The PDK used here is ASAP7 with modified .lib files: the timing, capacitance and power values were changed, while the .lef, .gds and wire RC files are unchanged. All results below are for the modified .lib, and differ from what the original PDK gives.

`src/rtl/lsu_mem_ctrl.sv`:
```
// Load/store initiator between the core memory stage and the byte-addressed
// data RAM port. One request in flight; the RAM returns lane-shifted,
// zero-extended read data one cycle after mem_rden and this block applies
// the sign/zero extension selected by funct3.
//
// state   | meaning
// --------+------------------------------------------------------------
// IDLE    | ready for a request; mem_* address/type/data hold last value
// ISSUE   | RAM address/type/data valid, one-cycle wren (store) or rden (load)
// CAPTURE | RAM read data valid on mem_q, extended into resp_rdata
// RESP    | resp_valid pulse (resp_err set for rejected requests)
module lsu_mem_ctrl #(
  parameter int ADDR_WIDTH = 32,
  parameter int DATA_WIDTH = 32
) (
  input  logic                  clk,
  input  logic                  rstn,
  input  logic                  req_valid,
  output logic                  req_ready,
  input  logic                  req_we,
  input  logic [2:0]            req_funct3,
  input  logic [ADDR_WIDTH-1:0] req_addr,
  input  logic [DATA_WIDTH-1:0] req_wdata,
  output logic                  resp_valid,
  output logic                  resp_err,
  output logic [DATA_WIDTH-1:0] resp_rdata,
  output logic [2:0]            mem_rwtyp,
  output logic [ADDR_WIDTH-1:0] mem_addr,
  output logic [DATA_WIDTH-1:0] mem_data,
  output logic                  mem_wren,
  output logic                  mem_rden,
  input  logic [DATA_WIDTH-1:0] mem_q
);

  typedef enum logic [1:0] {
    IDLE    = 2'd0,
    ISSUE   = 2'd1,
    CAPTURE = 2'd2,
    RESP    = 2'd3
  } state_t;

  state_t                state_q, state_d;
  logic                  resp_valid_q, resp_valid_d;
  logic                  resp_err_q, resp_err_d;
  logic [DATA_WIDTH-1:0] resp_rdata_q, resp_rdata_d;
  logic [2:0]            mem_rwtyp_q, mem_rwtyp_d;
  logic [ADDR_WIDTH-1:0] mem_addr_q, mem_addr_d;
  logic [DATA_WIDTH-1:0] mem_data_q, mem_data_d;
  logic                  mem_wren_q, mem_wren_d;
  logic                  mem_rden_q, mem_rden_d;

  logic                  accept;
  logic                  misaligned;
  logic                  illegal;
  logic                  req_err;
  logic [DATA_WIDTH-1:0] ext_q;

  assign req_ready = (state_q == IDLE);
  assign accept    = req_valid & req_ready;

  // Reject misaligned halfword/word accesses and funct3 codes RV32 does not define
  always_comb begin
    misaligned = 1'b0;
    illegal    = 1'b0;
    if (req_funct3[1:0] == 2'b01 && req_addr[0] != 1'b0) misaligned = 1'b1;
    if (req_funct3[1:0] == 2'b10 && req_addr[1:0] != 2'b00) misaligned = 1'b1;
    if (req_we) begin
      illegal = req_funct3[2] | (req_funct3 == 3'b011);
    end else begin
      illegal = (req_funct3 == 3'b011) | (req_funct3 == 3'b110) | (req_funct3 == 3'b111);
    end
    req_err = misaligned | illegal;
  end

  // Extend RAM read data; upper lanes are masked even if the RAM drives them
  always_comb begin
    case (mem_rwtyp_q)
      3'b000:  ext_q = {{(DATA_WIDTH-8){mem_q[7]}}, mem_q[7:0]};
      3'b001:  ext_q = {{(DATA_WIDTH-16){mem_q[15]}}, mem_q[15:0]};
      3'b010:  ext_q = mem_q;
      3'b100:  ext_q = {{(DATA_WIDTH-8){1'b0}}, mem_q[7:0]};
      3'b101:  ext_q = {{(DATA_WIDTH-16){1'b0}}, mem_q[15:0]};
      default: ext_q = '0;
    endcase
  end

  // Next-state and next-output logic; strobes and resp_valid default low so they pulse
  always_comb begin
    state_d      = state_q;
    resp_valid_d = 1'b0;
    resp_err_d   = 1'b0;
    resp_rdata_d = resp_rdata_q;
    mem_rwtyp_d  = mem_rwtyp_q;
    mem_addr_d   = mem_addr_q;
    mem_data_d   = mem_data_q;
    mem_wren_d   = 1'b0;
    mem_rden_d   = 1'b0;
    case (state_q)
      IDLE: begin
        if (accept) begin
          if (req_err) begin
            state_d      = RESP;
            resp_valid_d = 1'b1;
            resp_err_d   = 1'b1;
            resp_rdata_d = '0;
          end else begin
            state_d     = ISSUE;
            mem_rwtyp_d = req_funct3;
            mem_addr_d  = req_addr;
            mem_data_d  = req_wdata;
            mem_wren_d  = req_we;
            mem_rden_d  = ~req_we;
          end
        end
      end
      ISSUE: begin
        if (mem_wren_q) begin
          state_d      = RESP;
          resp_valid_d = 1'b1;
          resp_rdata_d = '0;
        end else begin
          state_d = CAPTURE;
        end
      end
      CAPTURE: begin
        state_d      = RESP;
        resp_valid_d = 1'b1;
        resp_rdata_d = ext_q;
      end
      RESP: begin
        state_d = IDLE;
      end
      default: begin
        state_d = IDLE;
      end
    endcase
  end

  // State and registered outputs; reset drops any in-flight request
  always_ff @(posedge clk or negedge rstn) begin
    if (!rstn) begin
      state_q      <= IDLE;
      resp_valid_q <= 1'b0;
      resp_err_q   <= 1'b0;
      resp_rdata_q <= '0;
      mem_rwtyp_q  <= '0;
      mem_addr_q   <= '0;
      mem_data_q   <= '0;
      mem_wren_q   <= 1'b0;
      mem_rden_q   <= 1'b0;
    end else begin
      state_q      <= state_d;
      resp_valid_q <= resp_valid_d;
      resp_err_q   <= resp_err_d;
      resp_rdata_q <= resp_rdata_d;
      mem_rwtyp_q  <= mem_rwtyp_d;
      mem_addr_q   <= mem_addr_d;
      mem_data_q   <= mem_data_d;
      mem_wren_q   <= mem_wren_d;
      mem_rden_q   <= mem_rden_d;
    end
  end

  assign resp_valid = resp_valid_q;
  assign resp_err   = resp_err_q;
  assign resp_rdata = resp_rdata_q;
  assign mem_rwtyp  = mem_rwtyp_q;
  assign mem_addr   = mem_addr_q;
  assign mem_data   = mem_data_q;
  assign mem_wren   = mem_wren_q;
  assign mem_rden   = mem_rden_q;

endmodule

```
`config.mk`:
```
export PLATFORM = asap7
export DESIGN_NAME = lsu_mem_ctrl
export DESIGN_NICKNAME = d
export VERILOG_FILES = /design/src/rtl/lsu_mem_ctrl.sv
export SDC_FILE = /design/constraint.sdc
export NUM_CORES = 1
export LEC_CHECK = 0
export BUFFER_PORTS_ARGS = -buffer_cell BUFx4_ASAP7_75t_R
export CORE_UTILIZATION = 51
export CORNER = TC
export CTS_CLUSTER_DIAMETER = 30
export CTS_CLUSTER_SIZE = 16
export DETAILED_ROUTE_END_ITERATION = 6
export PLACE_DENSITY = 0.85
export SYNTH_ARGS = -nofsm -noshare
export SYNTH_HDL_FRONTEND = slang
export SYNTH_SLANG_ARGS = --single-unit
export TC_NLDM_LIB_FILES = /design/modified/asap7sc7p5t_AO_RVT_TT_nldm_211120.lib /design/modified/asap7sc7p5t_INVBUF_RVT_TT_nldm_220122.lib /design/modified/asap7sc7p5t_OA_RVT_TT_nldm_211120.lib /design/modified/asap7sc7p5t_SIMPLE_RVT_TT_nldm_211120.lib /design/modified/asap7sc7p5t_SEQ_RVT_TT_nldm_220123.lib
```
`constraint.sdc`:
```
# times in ps, capacitances in fF
create_clock -name clk -period 390 [get_ports clk]
set_input_delay 58.5 -clock clk [delete_from_list [all_inputs] [get_ports clk]]
set_output_delay 58.5 -clock clk [all_outputs]
set_load 2 [all_outputs]
```
`asap7_excerpts/config.mk`:
```
# Excerpt of asap7/config.mk
# The design's config.mk overrides what is set with ?=.
export DONT_USE_CELLS          = *x1p*_ASAP7* *xp*_ASAP7*
export DONT_USE_CELLS          += SDF* ICG*
export PLACE_DENSITY ?= 0.60
export MIN_ROUTING_LAYER       ?= M2
export MIN_CLK_ROUTING_LAYER   ?= M4
export MAX_ROUTING_LAYER       ?= M7
```
`asap7_excerpts/tech.lef`:
```
# Excerpt of asap7/lef/asap7_tech_1x_201209.lef
LAYER M2
  TYPE ROUTING ;
  DIRECTION HORIZONTAL ;
  WIDTH 0.018 ;
  PITCH 0.045 0.036 ;
END M2
LAYER M3
  TYPE ROUTING ;
  DIRECTION VERTICAL ;
  PITCH 0.036 ;
  WIDTH 0.018 ;
END M3
LAYER M4
  TYPE ROUTING ;
  DIRECTION HORIZONTAL ;
  PITCH 0.048 ;
  WIDTH 0.024 ;
END M4
LAYER M5
  TYPE ROUTING ;
  DIRECTION VERTICAL ;
  PITCH 0.048 ;
  WIDTH 0.024 ;
END M5
LAYER M6
  TYPE ROUTING ;
  DIRECTION HORIZONTAL ;
  PITCH 0.064 ;
  WIDTH 0.032 ;
END M6
LAYER M7
  TYPE ROUTING ;
  DIRECTION VERTICAL ;
  PITCH 0.064 ;
  WIDTH 0.032 ;
  TYPE ROUTING ;
  DIRECTION VERTICAL ;
END M7
# Excerpt of asap7/lef/asap7sc7p5t_28_R_1x_220121a.lef
SITE asap7sc7p5t
  CLASS CORE ;
  SIZE 0.054 BY 0.270 ;
END asap7sc7p5t
```
`asap7_excerpts/setRC.tcl`:
```
# Excerpt of asap7/setRC.tcl
# kohm/um and fF/um, for estimates until the routed wires are extracted.
set_layer_rc -layer M2 -resistance 4.62311E-02 -capacitance 1.84542E-01
set_layer_rc -layer M3 -resistance 3.63251E-02 -capacitance 1.53955E-01
set_layer_rc -layer M4 -resistance 2.03083E-02 -capacitance 1.89434E-01
set_layer_rc -layer M5 -resistance 1.93005E-02 -capacitance 1.71593E-01
set_layer_rc -layer M6 -resistance 1.18619E-02 -capacitance 1.76146E-01
set_layer_rc -layer M7 -resistance 1.25311E-02 -capacitance 1.47030E-01
set_wire_rc -signal -resistance 3.23151E-02 -capacitance 1.73323E-01
set_wire_rc -clock -resistance 5.13971E-02 -capacitance 1.44549E-01
```
`asap7_excerpts/modified/cells.lib`:
```
/* Modified .lib (not the original ASAP7 values) */
/* Excerpt of the modified library that the flow read. Cells: for some kinds of gate, the type with
   the most instances after synthesis of the first run. It also covers part of the worst setup path
   after layout of the first run. Delay tables are given for some arcs of that path, cut to the rows
   and columns near its slews and loads. The other tables are samples, cut to their first index
   points. Units and nominal conditions, the same in each file, are given once. Other cells,
   attributes and tables are omitted. */
/* /design/modified/asap7sc7p5t_AO_RVT_TT_nldm_211120.lib (modified) */
library (asap7sc7p5t_AO_RVT_TT_nldm_211120) {
  delay_model : table_lookup;
  capacitive_load_unit (1,ff);
  leakage_power_unit : "1pW";
  time_unit : "1ps";
  voltage_unit : "1V";
  nom_voltage : 0.7;
  lu_table_template (delay_template_7x7_x1) {
    variable_1 : input_net_transition;
    variable_2 : total_output_net_capacitance;
  }
  power_lut_template (power_template_7x7_x1) {
    variable_1 : input_transition_time;
    variable_2 : total_output_net_capacitance;
  }
  cell (AO21x1_ASAP7_75t_R) {
    area : 0.08748;
    leakage_power () {
      value : 83.7198;
    }
    pin (Y) {
      direction : output;
      function : "(A1 * A2) + (B)";
      max_capacitance : 46.08;
      timing () {
        related_pin : "A1";
        timing_sense : positive_unate;
        timing_type : combinational;
        cell_rise (delay_template_7x7_x1) {
          index_1 ("5, 10, 20");
          index_2 ("0.72, 1.44");
          values ( \
            "10.9385, 13.0855", \
            "11.6654, 13.8113", \
            "13.0005, 15.1486" \
          );
        }
      }
      internal_power () {
        related_pin : "B";
        when : "(!A1 * !A2)";
        rise_power (power_template_7x7_x1) {
          index_1 ("5, 10");
          index_2 ("0.72, 1.44, 2.88");
          values ( \
            "0.0566003, 0.0588706, 0.0607292", \
            "0.0542707, 0.0564127, 0.0583397" \
          );
        }
      }
    }
    pin (A1) {
      direction : input;
      capacitance : 0.650549;
      rise_capacitance : 0.650549;
      fall_capacitance : 0.64055;
    }
    pin (A2) {
      direction : input;
      capacitance : 0.666923;
      rise_capacitance : 0.666923;
      fall_capacitance : 0.666444;
    }
    pin (B) {
      direction : input;
      capacitance : 0.667762;
      rise_capacitance : 0.660477;
      fall_capacitance : 0.667762;
    }
  }
}
/* /design/modified/asap7sc7p5t_INVBUF_RVT_TT_nldm_220122.lib (modified) */
library (asap7sc7p5t_INVBUF_RVT_TT_nldm_211120) {
  lu_table_template (delay_template_7x7_x1) {
    variable_1 : input_net_transition;
    variable_2 : total_output_net_capacitance;
  }
  cell (BUFx2_ASAP7_75t_R) {
    area : 0.0729;
    leakage_power () {
      value : 175.99;
    }
    pin (Y) {
      direction : output;
      function : "A";
      max_capacitance : 92.16;
    }
    pin (A) {
      direction : input;
      capacitance : 0.550307;
      rise_capacitance : 0.550307;
      fall_capacitance : 0.550257;
    }
  }
  cell (BUFx4_ASAP7_75t_R) {
    area : 0.10206;
    pin (Y) {
      direction : output;
      function : "A";
      max_capacitance : 184.32;
      timing () {
        related_pin : "A";
        timing_sense : positive_unate;
        timing_type : combinational;
        cell_fall (delay_template_7x7_x1) {
          index_1 ("10, 20");
          index_2 ("2.88, 5.76, 11.52");
          values ( \
            "29.0099, 32.7801, 38.957", \
            "32.7314, 36.5146, 42.6945" \
          );
        }
      }
    }
    pin (A) {
      direction : input;
      capacitance : 0.554914;
      rise_capacitance : 0.554914;
      fall_capacitance : 0.554752;
    }
  }
  cell (INVx1_ASAP7_75t_R) {
    area : 0.04374;
    leakage_power () {
      value : 61.3906;
    }
    pin (Y) {
      direction : output;
      function : "!A";
      max_capacitance : 46.08;
      timing () {
        related_pin : "A";
        timing_sense : negative_unate;
        timing_type : combinational;
        cell_fall (delay_template_7x7_x1) {
          index_1 ("40, 80");
          index_2 ("1.44, 2.88, 5.76");
          values ( \
            "12.2976, 16.9624, 24.1838", \
            "16.3654, 22.9057, 32.5283" \
          );
        }
      }
    }
    pin (A) {
      direction : input;
      capacitance : 0.669522;
      rise_capacitance : 0.669522;
      fall_capacitance : 0.669219;
    }
  }
}
/* /design/modified/asap7sc7p5t_OA_RVT_TT_nldm_211120.lib (modified) */
library (asap7sc7p5t_OA_RVT_TT_nldm_211120) {
  lu_table_template (delay_template_7x7_x1) {
    variable_1 : input_net_transition;
    variable_2 : total_output_net_capacitance;
  }
  cell (OA21x2_ASAP7_75t_R) {
    area : 0.10206;
    leakage_power () {
      value : 149.37;
    }
    pin (Y) {
      direction : output;
      function : "(A1 * B) + (A2 * B)";
      max_capacitance : 92.16;
      timing () {
        related_pin : "A1";
        timing_sense : positive_unate;
        timing_type : combinational;
        cell_rise (delay_template_7x7_x1) {
          index_1 ("5, 10");
          index_2 ("1.44, 2.88, 5.76");
          values ( \
            "14.5141, 17.0518, 21.4563", \
            "15.5606, 18.0966, 22.4957" \
          );
        }
      }
    }
    pin (A1) {
      direction : input;
      capacitance : 0.515856;
      rise_capacitance : 0.508845;
      fall_capacitance : 0.515856;
    }
    pin (A2) {
      direction : input;
      capacitance : 0.543949;
      rise_capacitance : 0.543049;
      fall_capacitance : 0.543949;
    }
    pin (B) {
      direction : input;
      capacitance : 0.532568;
      rise_capacitance : 0.532568;
      fall_capacitance : 0.525553;
    }
  }
}
/* /design/modified/asap7sc7p5t_SIMPLE_RVT_TT_nldm_211120.lib (modified) */
library (asap7sc7p5t_SIMPLE_RVT_TT_nldm_211120) {
  lu_table_template (delay_template_7x7_x1) {
    variable_1 : input_net_transition;
    variable_2 : total_output_net_capacitance;
  }
  power_lut_template (power_template_7x7_x1) {
    variable_1 : input_transition_time;
    variable_2 : total_output_net_capacitance;
  }
  cell (AND2x2_ASAP7_75t_R) {
    area : 0.08748;
    leakage_power () {
      value : 106.348;
    }
    pin (Y) {
      direction : output;
      function : "(A * B)";
      max_capacitance : 92.16;
      timing () {
        related_pin : "A";
        timing_sense : positive_unate;
        timing_type : combinational;
        cell_rise (delay_template_7x7_x1) {
          index_1 ("5, 10, 20");
          index_2 ("1.44, 2.88, 5.76");
          values ( \
            "14.1276, 16.7327, 21.2588", \
            "15.0082, 17.6054, 22.149", \
            "16.6866, 19.2794, 23.8113" \
          );
        }
      }
      internal_power () {
        related_pin : "B";
        rise_power (power_template_7x7_x1) {
          index_1 ("5, 10");
          index_2 ("1.44, 2.88");
          values ( \
            "0.152334, 0.159231", \
            "0.149392, 0.156213" \
          );
        }
      }
    }
    pin (A) {
      direction : input;
      capacitance : 0.599324;
      rise_capacitance : 0.599324;
      fall_capacitance : 0.582928;
    }
    pin (B) {
      direction : input;
      capacitance : 0.652639;
      rise_capacitance : 0.652271;
      fall_capacitance : 0.652639;
    }
  }
  cell (NAND2x1_ASAP7_75t_R) {
    area : 0.08748;
    pin (Y) {
      direction : output;
      function : "(!A) + (!B)";
      max_capacitance : 46.08;
      timing () {
        related_pin : "A";
        timing_sense : negative_unate;
        timing_type : combinational;
        cell_rise (delay_template_7x7_x1) {
          index_1 ("40, 80");
          index_2 ("2.88, 5.76");
          values ( \
            "32.1452, 43.7216", \
            "43.9521, 58.3469" \
          );
        }
      }
    }
    pin (A) {
      direction : input;
      capacitance : 0.980281;
      rise_capacitance : 0.980281;
      fall_capacitance : 0.944431;
    }
    pin (B) {
      direction : input;
      capacitance : 0.980428;
      rise_capacitance : 0.978955;
      fall_capacitance : 0.980428;
    }
  }
  cell (NAND3x1_ASAP7_75t_R) {
    area : 0.16038;
    leakage_power () {
      value : 153.252;
    }
    pin (Y) {
      direction : output;
      function : "(!A) + (!B) + (!C)";
      max_capacitance : 46.08;
    }
    pin (A) {
      direction : input;
      capacitance : 1.28064;
      rise_capacitance : 1.27957;
      fall_capacitance : 1.28064;
    }
    pin (B) {
      direction : input;
      capacitance : 1.24773;
      rise_capacitance : 1.24773;
      fall_capacitance : 1.1951;
    }
    pin (C) {
      direction : input;
      capacitance : 1.19592;
      rise_capacitance : 1.19592;
      fall_capacitance : 1.13832;
    }
  }
  cell (NOR2x1_ASAP7_75t_R) {
    area : 0.08748;
    leakage_power () {
      value : 62.3677;
    }
    pin (Y) {
      direction : output;
      function : "(!A * !B)";
      max_capacitance : 46.08;
      timing () {
        related_pin : "A";
        timing_sense : negative_unate;
        timing_type : combinational;
        cell_rise (delay_template_7x7_x1) {
          index_1 ("5, 10, 20");
          index_2 ("0.72, 1.44");
          values ( \
            "6.55228, 8.53302", \
            "7.6138, 9.61018", \
            "9.2992, 11.5207" \
          );
        }
      }
    }
    pin (A) {
      direction : input;
      capacitance : 1.19162;
      rise_capacitance : 1.14685;
      fall_capacitance : 1.19162;
    }
    pin (B) {
      direction : input;
      capacitance : 1.21044;
      rise_capacitance : 1.21044;
      fall_capacitance : 1.2075;
    }
  }
  cell (OR2x2_ASAP7_75t_R) {
    area : 0.08748;
    leakage_power () {
      value : 183.227;
    }
    pin (Y) {
      direction : output;
      function : "(A) + (B)";
      max_capacitance : 92.16;
      timing () {
        related_pin : "A";
        timing_sense : positive_unate;
        timing_type : combinational;
        cell_rise (delay_template_7x7_x1) {
          index_1 ("5, 10");
          index_2 ("1.44, 2.88");
          values ( \
            "15.139, 17.8995", \
            "16.5825, 19.356" \
          );
        }
      }
    }
    pin (A) {
      direction : input;
      capacitance : 0.506717;
      rise_capacitance : 0.495458;
      fall_capacitance : 0.506717;
    }
    pin (B) {
      direction : input;
      capacitance : 0.520764;
      rise_capacitance : 0.520764;
      fall_capacitance : 0.519559;
    }
  }
  cell (TIEHIx1_ASAP7_75t_R) {
    area : 0.04374;
    leakage_power () {
      value : 0.745308;
    }
    pin (H) {
      direction : output;
      function : "1";
    }
  }
}
/* /design/modified/asap7sc7p5t_SEQ_RVT_TT_nldm_220123.lib (modified) */
library (asap7sc7p5t_SEQ_RVT_TT_nldm_220123) {
  lu_table_template (delay_template_7x7) {
    variable_1 : input_net_transition;
    variable_2 : total_output_net_capacitance;
  }
  power_lut_template (passive_power_template_7x1) {
    variable_1 : input_transition_time;
  }
  cell (DFFASRHQNx1_ASAP7_75t_R) {
    area : 0.37908;
    leakage_power () {
      value : 346.266;
    }
    pin (QN) {
      direction : output;
      function : "IQN";
      max_capacitance : 46.08;
      timing () {
        related_pin : "CLK";
        timing_sense : non_unate;
        timing_type : rising_edge;
        cell_fall (delay_template_7x7) {
          index_1 ("10, 20, 40");
          index_2 ("5.76, 11.52");
          values ( \
            "50.2484, 63.4363", \
            "52.3, 65.489", \
            "55.7597, 68.9581" \
          );
        }
      }
    }
    pin (CLK) {
      direction : input;
      capacitance : 0.435125;
      rise_capacitance : 0.435125;
      fall_capacitance : 0.43343;
      internal_power () {
        when : "(!D * !RESETN * !SETN * !QN)";
        rise_power (passive_power_template_7x1) {
          index_1 ("5, 10, 20");
          values ( \
            "0.160208, 0.158465, 0.155537" \
          );
        }
      }
    }
    pin (D) {
      direction : input;
      capacitance : 0.527978;
      rise_capacitance : 0.527978;
      fall_capacitance : 0.52523;
    }
    pin (RESETN) {
      direction : input;
      capacitance : 0.695403;
      rise_capacitance : 0.695403;
      fall_capacitance : 0.693085;
    }
    pin (SETN) {
      direction : input;
      capacitance : 1.01468;
      rise_capacitance : 1.01261;
      fall_capacitance : 1.01468;
    }
    ff (IQN,IQNN) {
      clear : "!SETN";
      clocked_on : "CLK";
      next_state : "!D";
      preset : "!RESETN";
    }
  }
}
```
# results with the modified .lib
# Cells and area after synthesis of the first run, for the excerpt's cell types
[synth_cells_by_type] lib_cell="AO21x1" n=107 total_area_um2=9.360
[synth_cells_by_type] lib_cell="DFFASRHQNx1" n=105 total_area_um2=39.803
[synth_cells_by_type] lib_cell="INVx1" n=105 total_area_um2=4.593
[synth_cells_by_type] lib_cell="AND2x2" n=70 total_area_um2=6.124
[synth_cells_by_type] lib_cell="BUFx2" n=21 total_area_um2=1.531
[synth_cells_by_type] lib_cell="NOR2x1" n=3 total_area_um2=0.262
[synth_cells_by_type] lib_cell="OA21x2" n=2 total_area_um2=0.204
[synth_cells_by_type] lib_cell="OR2x2" n=2 total_area_um2=0.175
[synth_cells_by_type] lib_cell="NAND3x1" n=1 total_area_um2=0.160
[synth_cells_by_type] lib_cell="NAND2x1" n=1 total_area_um2=0.087
[synth_cells_by_type] lib_cell="TIEHIx1" n=1 total_area_um2=0.044
[synth_cells_by_type] lib_cell="types not in the excerpt (12)" n=60 total_area_um2=7.217
[synth_cells_by_type] lib_cell="total" n=478 total_area_um2=69.561

# Worst setup path after layout of the first run, arc by arc
# Loads are pin plus wire capacitance. Wire resistance can move a delay away from a plain table lookup.
[layout_launch] path_kind="register -> output" launch_clk_at_ps=68.4
[layout_path_arcs] lib_cell="DFFASRHQNx1" arc="CLK -> QN" edges="rise -> fall" wire_delay_in_ps=0.0 input_slew_ps=30.4 load_fF=11.18 cell_delay_ps=65.9 t_out_ps=134.3
[layout_path_arcs] lib_cell="NAND2x1" arc="A -> Y" edges="fall -> rise" wire_delay_in_ps=0.9 input_slew_ps=58.3 load_fF=4.39 cell_delay_ps=44.1 t_out_ps=179.2
[layout_path_arcs] lib_cell="INVx1" arc="A -> Y" edges="rise -> fall" wire_delay_in_ps=0.5 input_slew_ps=54.8 load_fF=1.56 cell_delay_ps=14.2 t_out_ps=193.9
[layout_path_arcs] lib_cell="BUFx4" arc="A -> Y" edges="fall -> fall" wire_delay_in_ps=0.1 input_slew_ps=16.1 load_fF=2.56 cell_delay_ps=30.7 t_out_ps=224.8
[layout_capture] arrival_time_ps=225.2 required_time_ps=331.5 slack_ps=106.3

# results with the modified .lib
==> results of run 1 <==
[layout make-up]
| type | count | share of cell area [%] |
|---|---|---|
| multi-input cells | 235 | 22.8 |
| clock buffers | 13 | 1.46 |
| inverters | 107 | 4.88 |
| clock inverters | 3 | 0.181 |
| well taps | 84 | 2.54 |
| tie cells | 105 | 4.76 |
| flip-flops and latches | 105 | 41.2 |
| repair buffers | 210 | 22.2 |
[power by group through the flow]
stage | sequential (mW) | clock [mW] | combinational (mW)
floorplan | 0.350 | 0 | 0.535
global placement | 0.377 | 0 | 0.786
detailed placement | 0.381 | 0 | 0.800
CTS | 0.375 | 0.154 | 0.803
global route | 0.382 | 0.163 | 0.837
finish | 0.375 | 0.153 | 0.800
[final timing paths]
path / from / cells after the start / endpoint / slack (ps)
min in group asynchronous: rstn / 1 / resp_rdata[31]$_DFFE_PN0P_ / 41
max in group asynchronous: rstn / 1 / mem_addr[17]$_DFFE_PN0P_ / 267
hold / removal: req_we / 2 / mem_rden$_DFF_PN0_ / 7
setup / recovery: state_q[0]$_DFFE_PN0P_ / 3 / req_ready / 106
hold reg to reg: resp_rdata[28]$_DFFE_PN0P_ / 2 / resp_rdata[28]$_DFFE_PN0P_ / 40
setup reg to reg: state_q[0]$_DFFE_PN0P_ / 5 / mem_addr[19]$_DFFE_PN0P_ / 115
[per-stage QoR]
step	util, %	worst slack (ps)	hold slack, ps	cells	power, mW
global route	73.3	93.8	2.09	862	1.38
detailed placement	72.1	105	41.1	846	1.18
floorplan	-	187	45.0	582	0.884
CTS	73.3	105	6.19	862	1.33
finish	73.3	106	7.47	862	1.33
global placement	72.1	106	40.6	846	1.16
[cell usage after synthesis]
library cell | number | share of area, %
NOR2x1 | 3 | 0.38
BUFx12f | 3 | 1.1
AND3x1 | 2 | 0.25
AND2x2 | 70 | 8.8
OA21x2 | 2 | 0.29
OR2x2 | 2 | 0.25
NAND3x1 | 1 | 0.23
AND4x1 | 1 | 0.15
INVx1 | 105 | 6.6
OR4x1 | 1 | 0.15
AO32x1 | 40 | 6.7
AO221x1 | 1 | 0.21
BUFx2 | 21 | 2.2
AOI21x1 | 2 | 0.34
OR3x1 | 1 | 0.13
AO21x1 | 107 | 13
BUFx6f | 3 | 0.63
NAND2x1 | 1 | 0.13
BUFx3 | 3 | 0.38
TIEHIx1 | 1 | 0.063
INVx2 | 2 | 0.17
DFFASRHQNx1 | 105 | 57
AO21x2 | 1 | 0.15
[state kept, by name, indices dropped and copies added, names as in the netlist]
| name | flops |
|---|---|
| mem_addr | 32 |
| mem_data | 32 |
| mem_rden | 1 |
| mem_rwtyp | 3 |
| mem_wren | 1 |
| resp_err | 1 |
| resp_rdata | 32 |
| resp_valid | 1 |
| state_q | 2 |
[routing by layer]
metal	GRT usage [%]	share of wire (%)
M7	0	0
M3	19.9	44
M5	4.32	5.2
M2	23.8	33
M4	6.77	18
M6	0	0
[logic make-up (layout without fill, tap and decap cells)]
group | after synthesis | after routing | share of synthesized area [%]
AOI/OAI and AO/OA | 153 | 153 | 21.1
buffers and inverters | 137 | 333 | 11.1
DFF | 105 | 105 | 57.2
and+or+nand+nor | 82 | 82 | 10.5
other | 1 | 105 | 0.0629
==> reports/metrics.cfg, run 1 <==
[pwr]
clkPwrFrac_pct=11.5
comb_power_share_pct=60.2
p_int_mw=0.750
pwr_density_cell_nw_per_um2=13800
seqPwrFrac_pct=28.2
switching_share_pct=43.5
vdd_drop_max_mv=4.83
power.switching_mw=0.578
total_leakage_power_nw=76.0

[detailed_routing]
firstDrtPassIters=3
drt_iter0_markers=114
wirelength_mm=1.68
postRouteAntennaNets=0
dr_wl_m4_um=303
drt-m2-wl_um=554
dr_total_vias=5565
drt-vias-per-instance=6.46
wire_per_inst_um=1.95
wl_m3_um=732
drc_errors=0

[clock_network]
clk_pin_slew_worst_paths_ps=30
hold_buffers=0
root_buffer=BUFx4
cts_tree=built
cts_buffers=9
cts.sink_count=105
cts_setup_buffers=0
worstSkewPairLatency_ps=69
htree_levels=3
post_cts_resized=0
clockBufferDepth=2

[synth]
seq_area_frac_synth_pct=57.2
syn_avg_cell_area_um2=0.146
ys_ff_latch=105
yosysUniqueCellTypes=23
yosysWarnings=1
postSynthCellCount=478
syn_area_um2=69.6

[floorplanning]
fp.dieW_um=13.7
die_h_um=13.7
io_pins=207
rows=42
core_um2=132
start_util_pct=52.8
die-area_um2=187

[final_layout]
diodes=0
stdcell_area_um2=96.6
mostFrequentLayoutCells=BUFx4, AO21x1, INVx1, DFFASRHQNx1, TIEHIx1
final_common_cell=BUFx4
seq_area_um2=39.8
nets=876
fillers=681
drive_gt1_share_pct=38.9
multi_input_comb_area_um2=22.0
syn_to_final_growth_pct=38.8

[placement]
numPortBuffers=206
dpl_cell_area_um2=95.0
post-dp-hpwl_mm=1.28
gp_congestion=0.577

[timing]
setup_viol=0
worst_pin_slew_ps=296
fmax_ghz=3.52
slew_viol_final=0
period_share_pct=72.7
finClkSkew_ps=5.01
fin_crit_ps=284
setup_tns_ps=0
slew_headroom_pct=7.52
hold_violations=0
rsz0062_at_grt=no

[setup_path]
cp.required_ps=332
crit_path_max_incr_delay_ps=66
worstPathCellList=NAND2x1 -> INVx1 -> BUFx4
crit_arrival_ps=225
crit_path_end_kind=output pin
cp-start-kind=register
critPathKind=register to output pin
worst-path-buf-inv=2
cp_slowest_cell=DFFASRHQNx1
critPathMaxFanout=13
crit_family=flip-flops

[grt]
grt_max_degree=106
grt_pass1_vias=5216
gr-usage-all-layers_pct=11.0
grt_pass1_wl_mm=2.58
overflow=0

[job]
max-cap-violations=0

[hold_path]
hold_path.class=input port to register

[outcome]
outcome=finished clean

No activity file was read; power rests on OpenSTA's default activity.
==> run 2, diff against run 1 <==
- ABC_AREA: default -> 1
- PLACE_DENSITY: 0.85 -> 0.84
- clock period: 390 -> 291 ps (I/O delays scaled with it)
# results with the modified .lib
==> reports/metrics.cfg, run 2 <==
[outcome]
outcome=finished clean

[clock_network]
cts_buffers=9
root_buffer=BUFx4
cts.sink_count=105
clockBufferDepth=2
cts_setup_buffers=0
worstSkewPairLatency_ps=68
htree_levels=3
cts_tree=built
clk_pin_slew_worst_paths_ps=27
post_cts_resized=0

[floorplanning]
core_um2=151
rows=45
start_util_pct=52.6
fp.dieW_um=14.5
die-area_um2=210
die_h_um=14.5
io_pins=207

[setup_path]
ff2ff_setup_slack_ps=81
worst-path-buf-inv=2
r2r-end=resp_rdata[26]$_DFFE_PN0P_
cp.required_ps=247
critPathKind=register to output pin
crit_family=buffers and inverters
reg2regPathDepth=6
cp-start-kind=register
critPathMaxFanout=21
r2r_start=mem_rwtyp[1]$_DFFE_PN0P_
worstPathCellList=INVx1 -> BUFx4
worstSetupPathDepth=2
cp_slowest_cell=INVx1
crit_path_max_incr_delay_ps=57
crit_arrival_ps=224
crit_path_end_kind=output pin

[placement]
gp_congestion=0.567
numPortBuffers=206
post-dp-hpwl_mm=1.38

[detailed_routing]
drt-vias-per-instance=6.01
firstDrtPassIters=4
drt_iter0_markers=122
wirelength_mm=1.88
drc_errors=0
dr_total_vias=6323
postRouteAntennaNets=0
wire_per_inst_um=1.79
drt-m2-wl_um=662
wl_m3_um=883
dr_wl_m4_um=242

[pwr]
total_leakage_power_nw=90.7
vdd_drop_max_mv=6.39
pwr_density_cell_nw_per_um2=16900

[timing]
finClkSkew_ps=3.91
slew_viol_final=0
worst_pin_slew_ps=135
hold_violations=0
rsz0062_at_grt=no
period_share_pct=92.1
setup_tns_ps=0
slew_headroom_pct=57.9
fin_crit_ps=268
fmax_ghz=3.73
setup_viol=0
hold_ws_ps=5.81

[grt]
grt_pass1_wl_mm=3.02
top_usage_layer=M2
m3_usage_pct=20.7
gr-usage-all-layers_pct=11.0
overflow=0
grt_max_degree=68
grt_pass1_vias=6198
grt_use_m4_pct=4.55
grt_use_m2_pct=25.2

[synth]
ys_ff_latch=105
yosys.area_share.simple_pct=5.36
synth_fa_ha_area_share_pct=0
yosysUniqueCellTypes=18
synth.most_common_cell=INVx1
synthTopCellsByArea=DFFASRHQNx1, OAI21x1, INVx1, NOR2x1, AND3x1
seq_area_frac_synth_pct=50.1
synth_comb_area_leader=compound AO/OA/AOI/OAI gates
yosys.area.top_type=DFFASRHQNx1
synth_top_area_share_pct=50.1
ys.flop_type=DFFASRHQNx1
synth_common_cells=INVx1, OAI21x1, DFFASRHQNx1
postSynthCellCount=590
syn_area_um2=79.4
synth-xor-area-share_pct=0
async_reset_ff_share_pct=100
synth_compound_area_share_pct=29.5
yosysWarnings=1
syn_avg_cell_area_um2=0.135

[hold_path]
hold_path_startpoint=req_valid
whs_endpoint=state_q[0]$_DFFE_PN0P_
hold_path.class=input port to register
holdPathStages=3

[final_layout]
final_common_cell=BUFx4
diodes=0
syn_to_final_growth_pct=41.6
nets=1062
drive_gt1_share_pct=31.5
mostFrequentLayoutCells=BUFx4, INVx1, OAI21x1

[job]
max-cap-violations=0

run 2: changes by cell type after synthesis, sizes merged, moves of 5 or more:
cell / previous run / this run
OAI21: 0 / 192
INV: 107 / 204
AND2: 70 / 2
AO21: 108 / 3
NOR2: 3 / 22
AO32: 40 / 0
NAND2: 1 / 6
AND3: 2 / 18
run 2: worst max path at each step:
| stage | slack [ps] | startpoint | to |
|---|---|---|---|
| global placement | 76 | req_valid | mem_addr[12]$_DFFE_PN0P_ |
| finish | 23 | mem_rwtyp[1]$_DFFE_PN0P_ | mem_rwtyp[1] |
| global route | 13 | mem_rwtyp[1]$_DFFE_PN0P_ | mem_rwtyp[1] |
| detailed placement | 72 | req_valid | mem_addr[12]$_DFFE_PN0P_ |
| floorplan | 114 | req_addr[0] | mem_addr[0]$_DFFE_PN0P_ |
| CTS | 21 | mem_rwtyp[1]$_DFFE_PN0P_ | mem_rwtyp[1] |
run 2: final cells by class:
| type | instances | area [µm²] |
|---|---|---|
| sequential | 105 | 39.8 |
| fill | 695 | 38.5 |
| multi-input combinational | 249 | 27.7 |
| timing repair buffer | 285 | 27.4 |
| inverter | 204 | 8.94 |
| tie | 105 | 4.59 |
| tap | 90 | 2.62 |
| clock buffer | 10 | 1.09 |
| clock inverter | 4 | 0.248 |
run 2: cell families (layout without fill, tap and decap cells):
kind of cell / count (synthesis) / after routing
AOI/OAI and AO/OA: 201 / 201
buffers and inverters: 235 / 503
DFF: 105 / 105
other: 1 / 105
and+or+nand+nor: 48 / 48
run 2: per-stage QoR:
stage	worst slack, ps	instance area (µm²)	util, %	power [mW]	instances
floorplan	114	83.9	-	1.30	694
global placement	75.6	106	70.3	1.69	970
detailed placement	71.8	106	70.3	1.71	970
CTS	20.9	112	74.3	1.91	1048
global route	12.7	112	74.5	1.99	1052
finish	23.0	112	74.5	1.90	1052
run 2: where the power goes:
group,switching (mW),internal [mW]
Clock,0.128,0.0628
Sequential,0.0890,0.397
Combinational,0.730,0.499
run 2: repair_timing:
| action | 4_1_cts | 5_1_grt |
|---|---|---|
| hold buffers | 64 | 4 |
| setup endpoints to repair | 0 | 0 |
| endpoints found under the hold margin | 64 | 4 |
run 2: metal layers:
layer	vias up	share of wire (%)
M7	-	0
M5	0	4.9
M1	2390	-
M4	95	13
M2	3349	35
M3	489	47
M6	0	0
run 2: worst register-to-register path: cells and delay by family, from the launching register on:
family / cells / stage delay [ps]
flip-flops: 1 / 40
AND/OR/NAND/NOR: 1 / 24
buffers and inverters: 2 / 56
AO/OA/AOI/OAI: 3 / 78
==> run 3, diff against run 2 <==
- PLACE_DENSITY: 0.84 -> default
- PLACE_DENSITY_LB_ADDON: default -> 0.15
# results with the modified .lib
==> reports/metrics.cfg, run 3 (synthesis gave the netlist of run 2 again) <==
[outcome]
outcome=finished clean

[timing]
fmax_ghz=4.23
setup_tns_ps=0
slew_viol_final=0
setup_viol=0
setup_slack_ps=54.7
hold_violations=0
rsz0062_at_grt=no
period_share_pct=81.2
finClkSkew_ps=4.22
slew_headroom_pct=59.7
worst_pin_slew_ps=129
fin_crit_ps=236

[clock_network]
htree_levels=3
post_cts_resized=0
root_buffer=BUFx4
cts_buffers=9
cts_tree=built
worstSkewPairLatency_ps=69
clk_pin_slew_worst_paths_ps=31
hold_buffers=69
cts_setup_buffers=0
clockBufferDepth=2
cts.sink_count=105

[hold_path]
holdPathStages=5
hold_path.class=input port to register
hold_path_startpoint=mem_q[0]
whs_endpoint=resp_rdata[0]$_DFFE_PN0P_

[setup_path]
cp-start-kind=register
r2r-end=mem_data[18]$_DFFE_PN0P_
cp.required_ps=247
reg2regPathDepth=5
crit_path_end_kind=output pin
crit_arrival_ps=193
critPathKind=register to output pin
critPathMaxFanout=5
r2r_start=state_q[0]$_DFFE_PN0P_
ff2ff_setup_slack_ps=90

[pwr]
power.switching_mw=0.954
p_int_mw=0.986
pwr_density_cell_nw_per_um2=17100
seqPwrFrac_pct=24.9
clkPwrFrac_pct=11.7
comb_power_share_pct=63.5
switching_share_pct=49.2
vdd_drop_max_mv=5.02
total_leakage_power_nw=92.6

[detailed_routing]
dr_wl_m4_um=185
wire_per_inst_um=1.68
postRouteAntennaNets=0
drt-m2-wl_um=580
wl_m3_um=886
drt-vias-per-instance=5.96
wirelength_mm=1.78
firstDrtPassIters=2
drt_iter0_markers=133
drc_errors=0
dr_total_vias=6295

[final_layout]
seq_area_um2=39.8
final_common_cell=BUFx4
multi_input_comb_area_um2=27.7
nets=1065
instances_no_fill=1057
syn_to_final_growth_pct=42.8
drive_gt1_share_pct=31.9
diodes=0
mostFrequentLayoutCells=BUFx4, INVx1, OAI21x1
fillers=792

[placement]
numPortBuffers=206
gp_congestion=0.551
post-dp-hpwl_mm=1.34
post-place-cells=971
pre_cts_ws_ps=74.4

[grt]
grt_pass1_vias=6352
overflow=0
grt_max_degree=69
gr-usage-all-layers_pct=10.8
grt_pass1_wl_mm=2.94

[floorplanning]
die-area_um2=210
io_pins=207
core_um2=151
start_util_pct=52.6
fp.dieW_um=14.5
rows=45
die_h_um=14.5

[job]
max-cap-violations=0

run 3: worst max-delay path by stage:
stage,startpoint,endpoint,slack [ps],cells after the start
after floorplan,req_addr[0],mem_addr[0]$_DFFE_PN0P_,114,7
after global placement,req_valid,mem_data[11]$_DFFE_PN0P_,78,6
after detailed placement,req_valid,mem_data[18]$_DFFE_PN0P_,74,6
after CTS,state_q[0]$_DFFE_PN0P_,req_ready,52,3
after global routing,state_q[0]$_DFFE_PN0P_,req_ready,44,3
final,state_q[0]$_DFFE_PN0P_,req_ready,55,3
run 3: power groups by stage:
stage / Clock [mW] / Combinational (mW) / Sequential [mW]
2_1_floorplan: 0 / 0.815 / 0.480
3_3_place_gp: 0 / 1.21 / 0.488
3_5_place_dp: 0 / 1.22 / 0.492
4_1_cts: 0.229 / 1.24 / 0.484
5_1_grt: 0.243 / 1.30 / 0.493
6_report: 0.226 / 1.23 / 0.483
run 3: routing by layer:
layer	vias up	part of all wire (%)	GRT usage (%)
M7	-	0	0
M6	0	0	0
M5	0	6.9	5.44
M4	123	10	3.43
M3	459	50	22.2
M2	3315	33	22.1
M1	2398	-	-
run 3: final cells by class:
class	count	area share, %
Clock buffer	11	1.25
Clock inverter	5	0.347
Inverter	204	7.89
Multi-Input combinational cell	249	24.4
Sequential cell	105	35.1
Tap cell	90	2.32
Tie cell	105	4.05
Timing Repair Buffer	288	24.6
run 3: worst max-delay path, stage by stage (launching register included):
cell,delay [ps]
DFFASRHQNx1,50
NAND2x1,24
INVx1,16
BUFx4,33
run 3: stage by stage:
step	util (%)	total power [mW]	area (µm²)	hold slack (ps)
floorplan	-	1.30	83.9	30.7
global placement	70.5	1.69	106	33.7
detailed placement	70.5	1.71	106	34.0
CTS	75.1	1.95	113	3.25
global route	75.1	2.03	113	2.01
finish	75.1	1.94	113	6.68
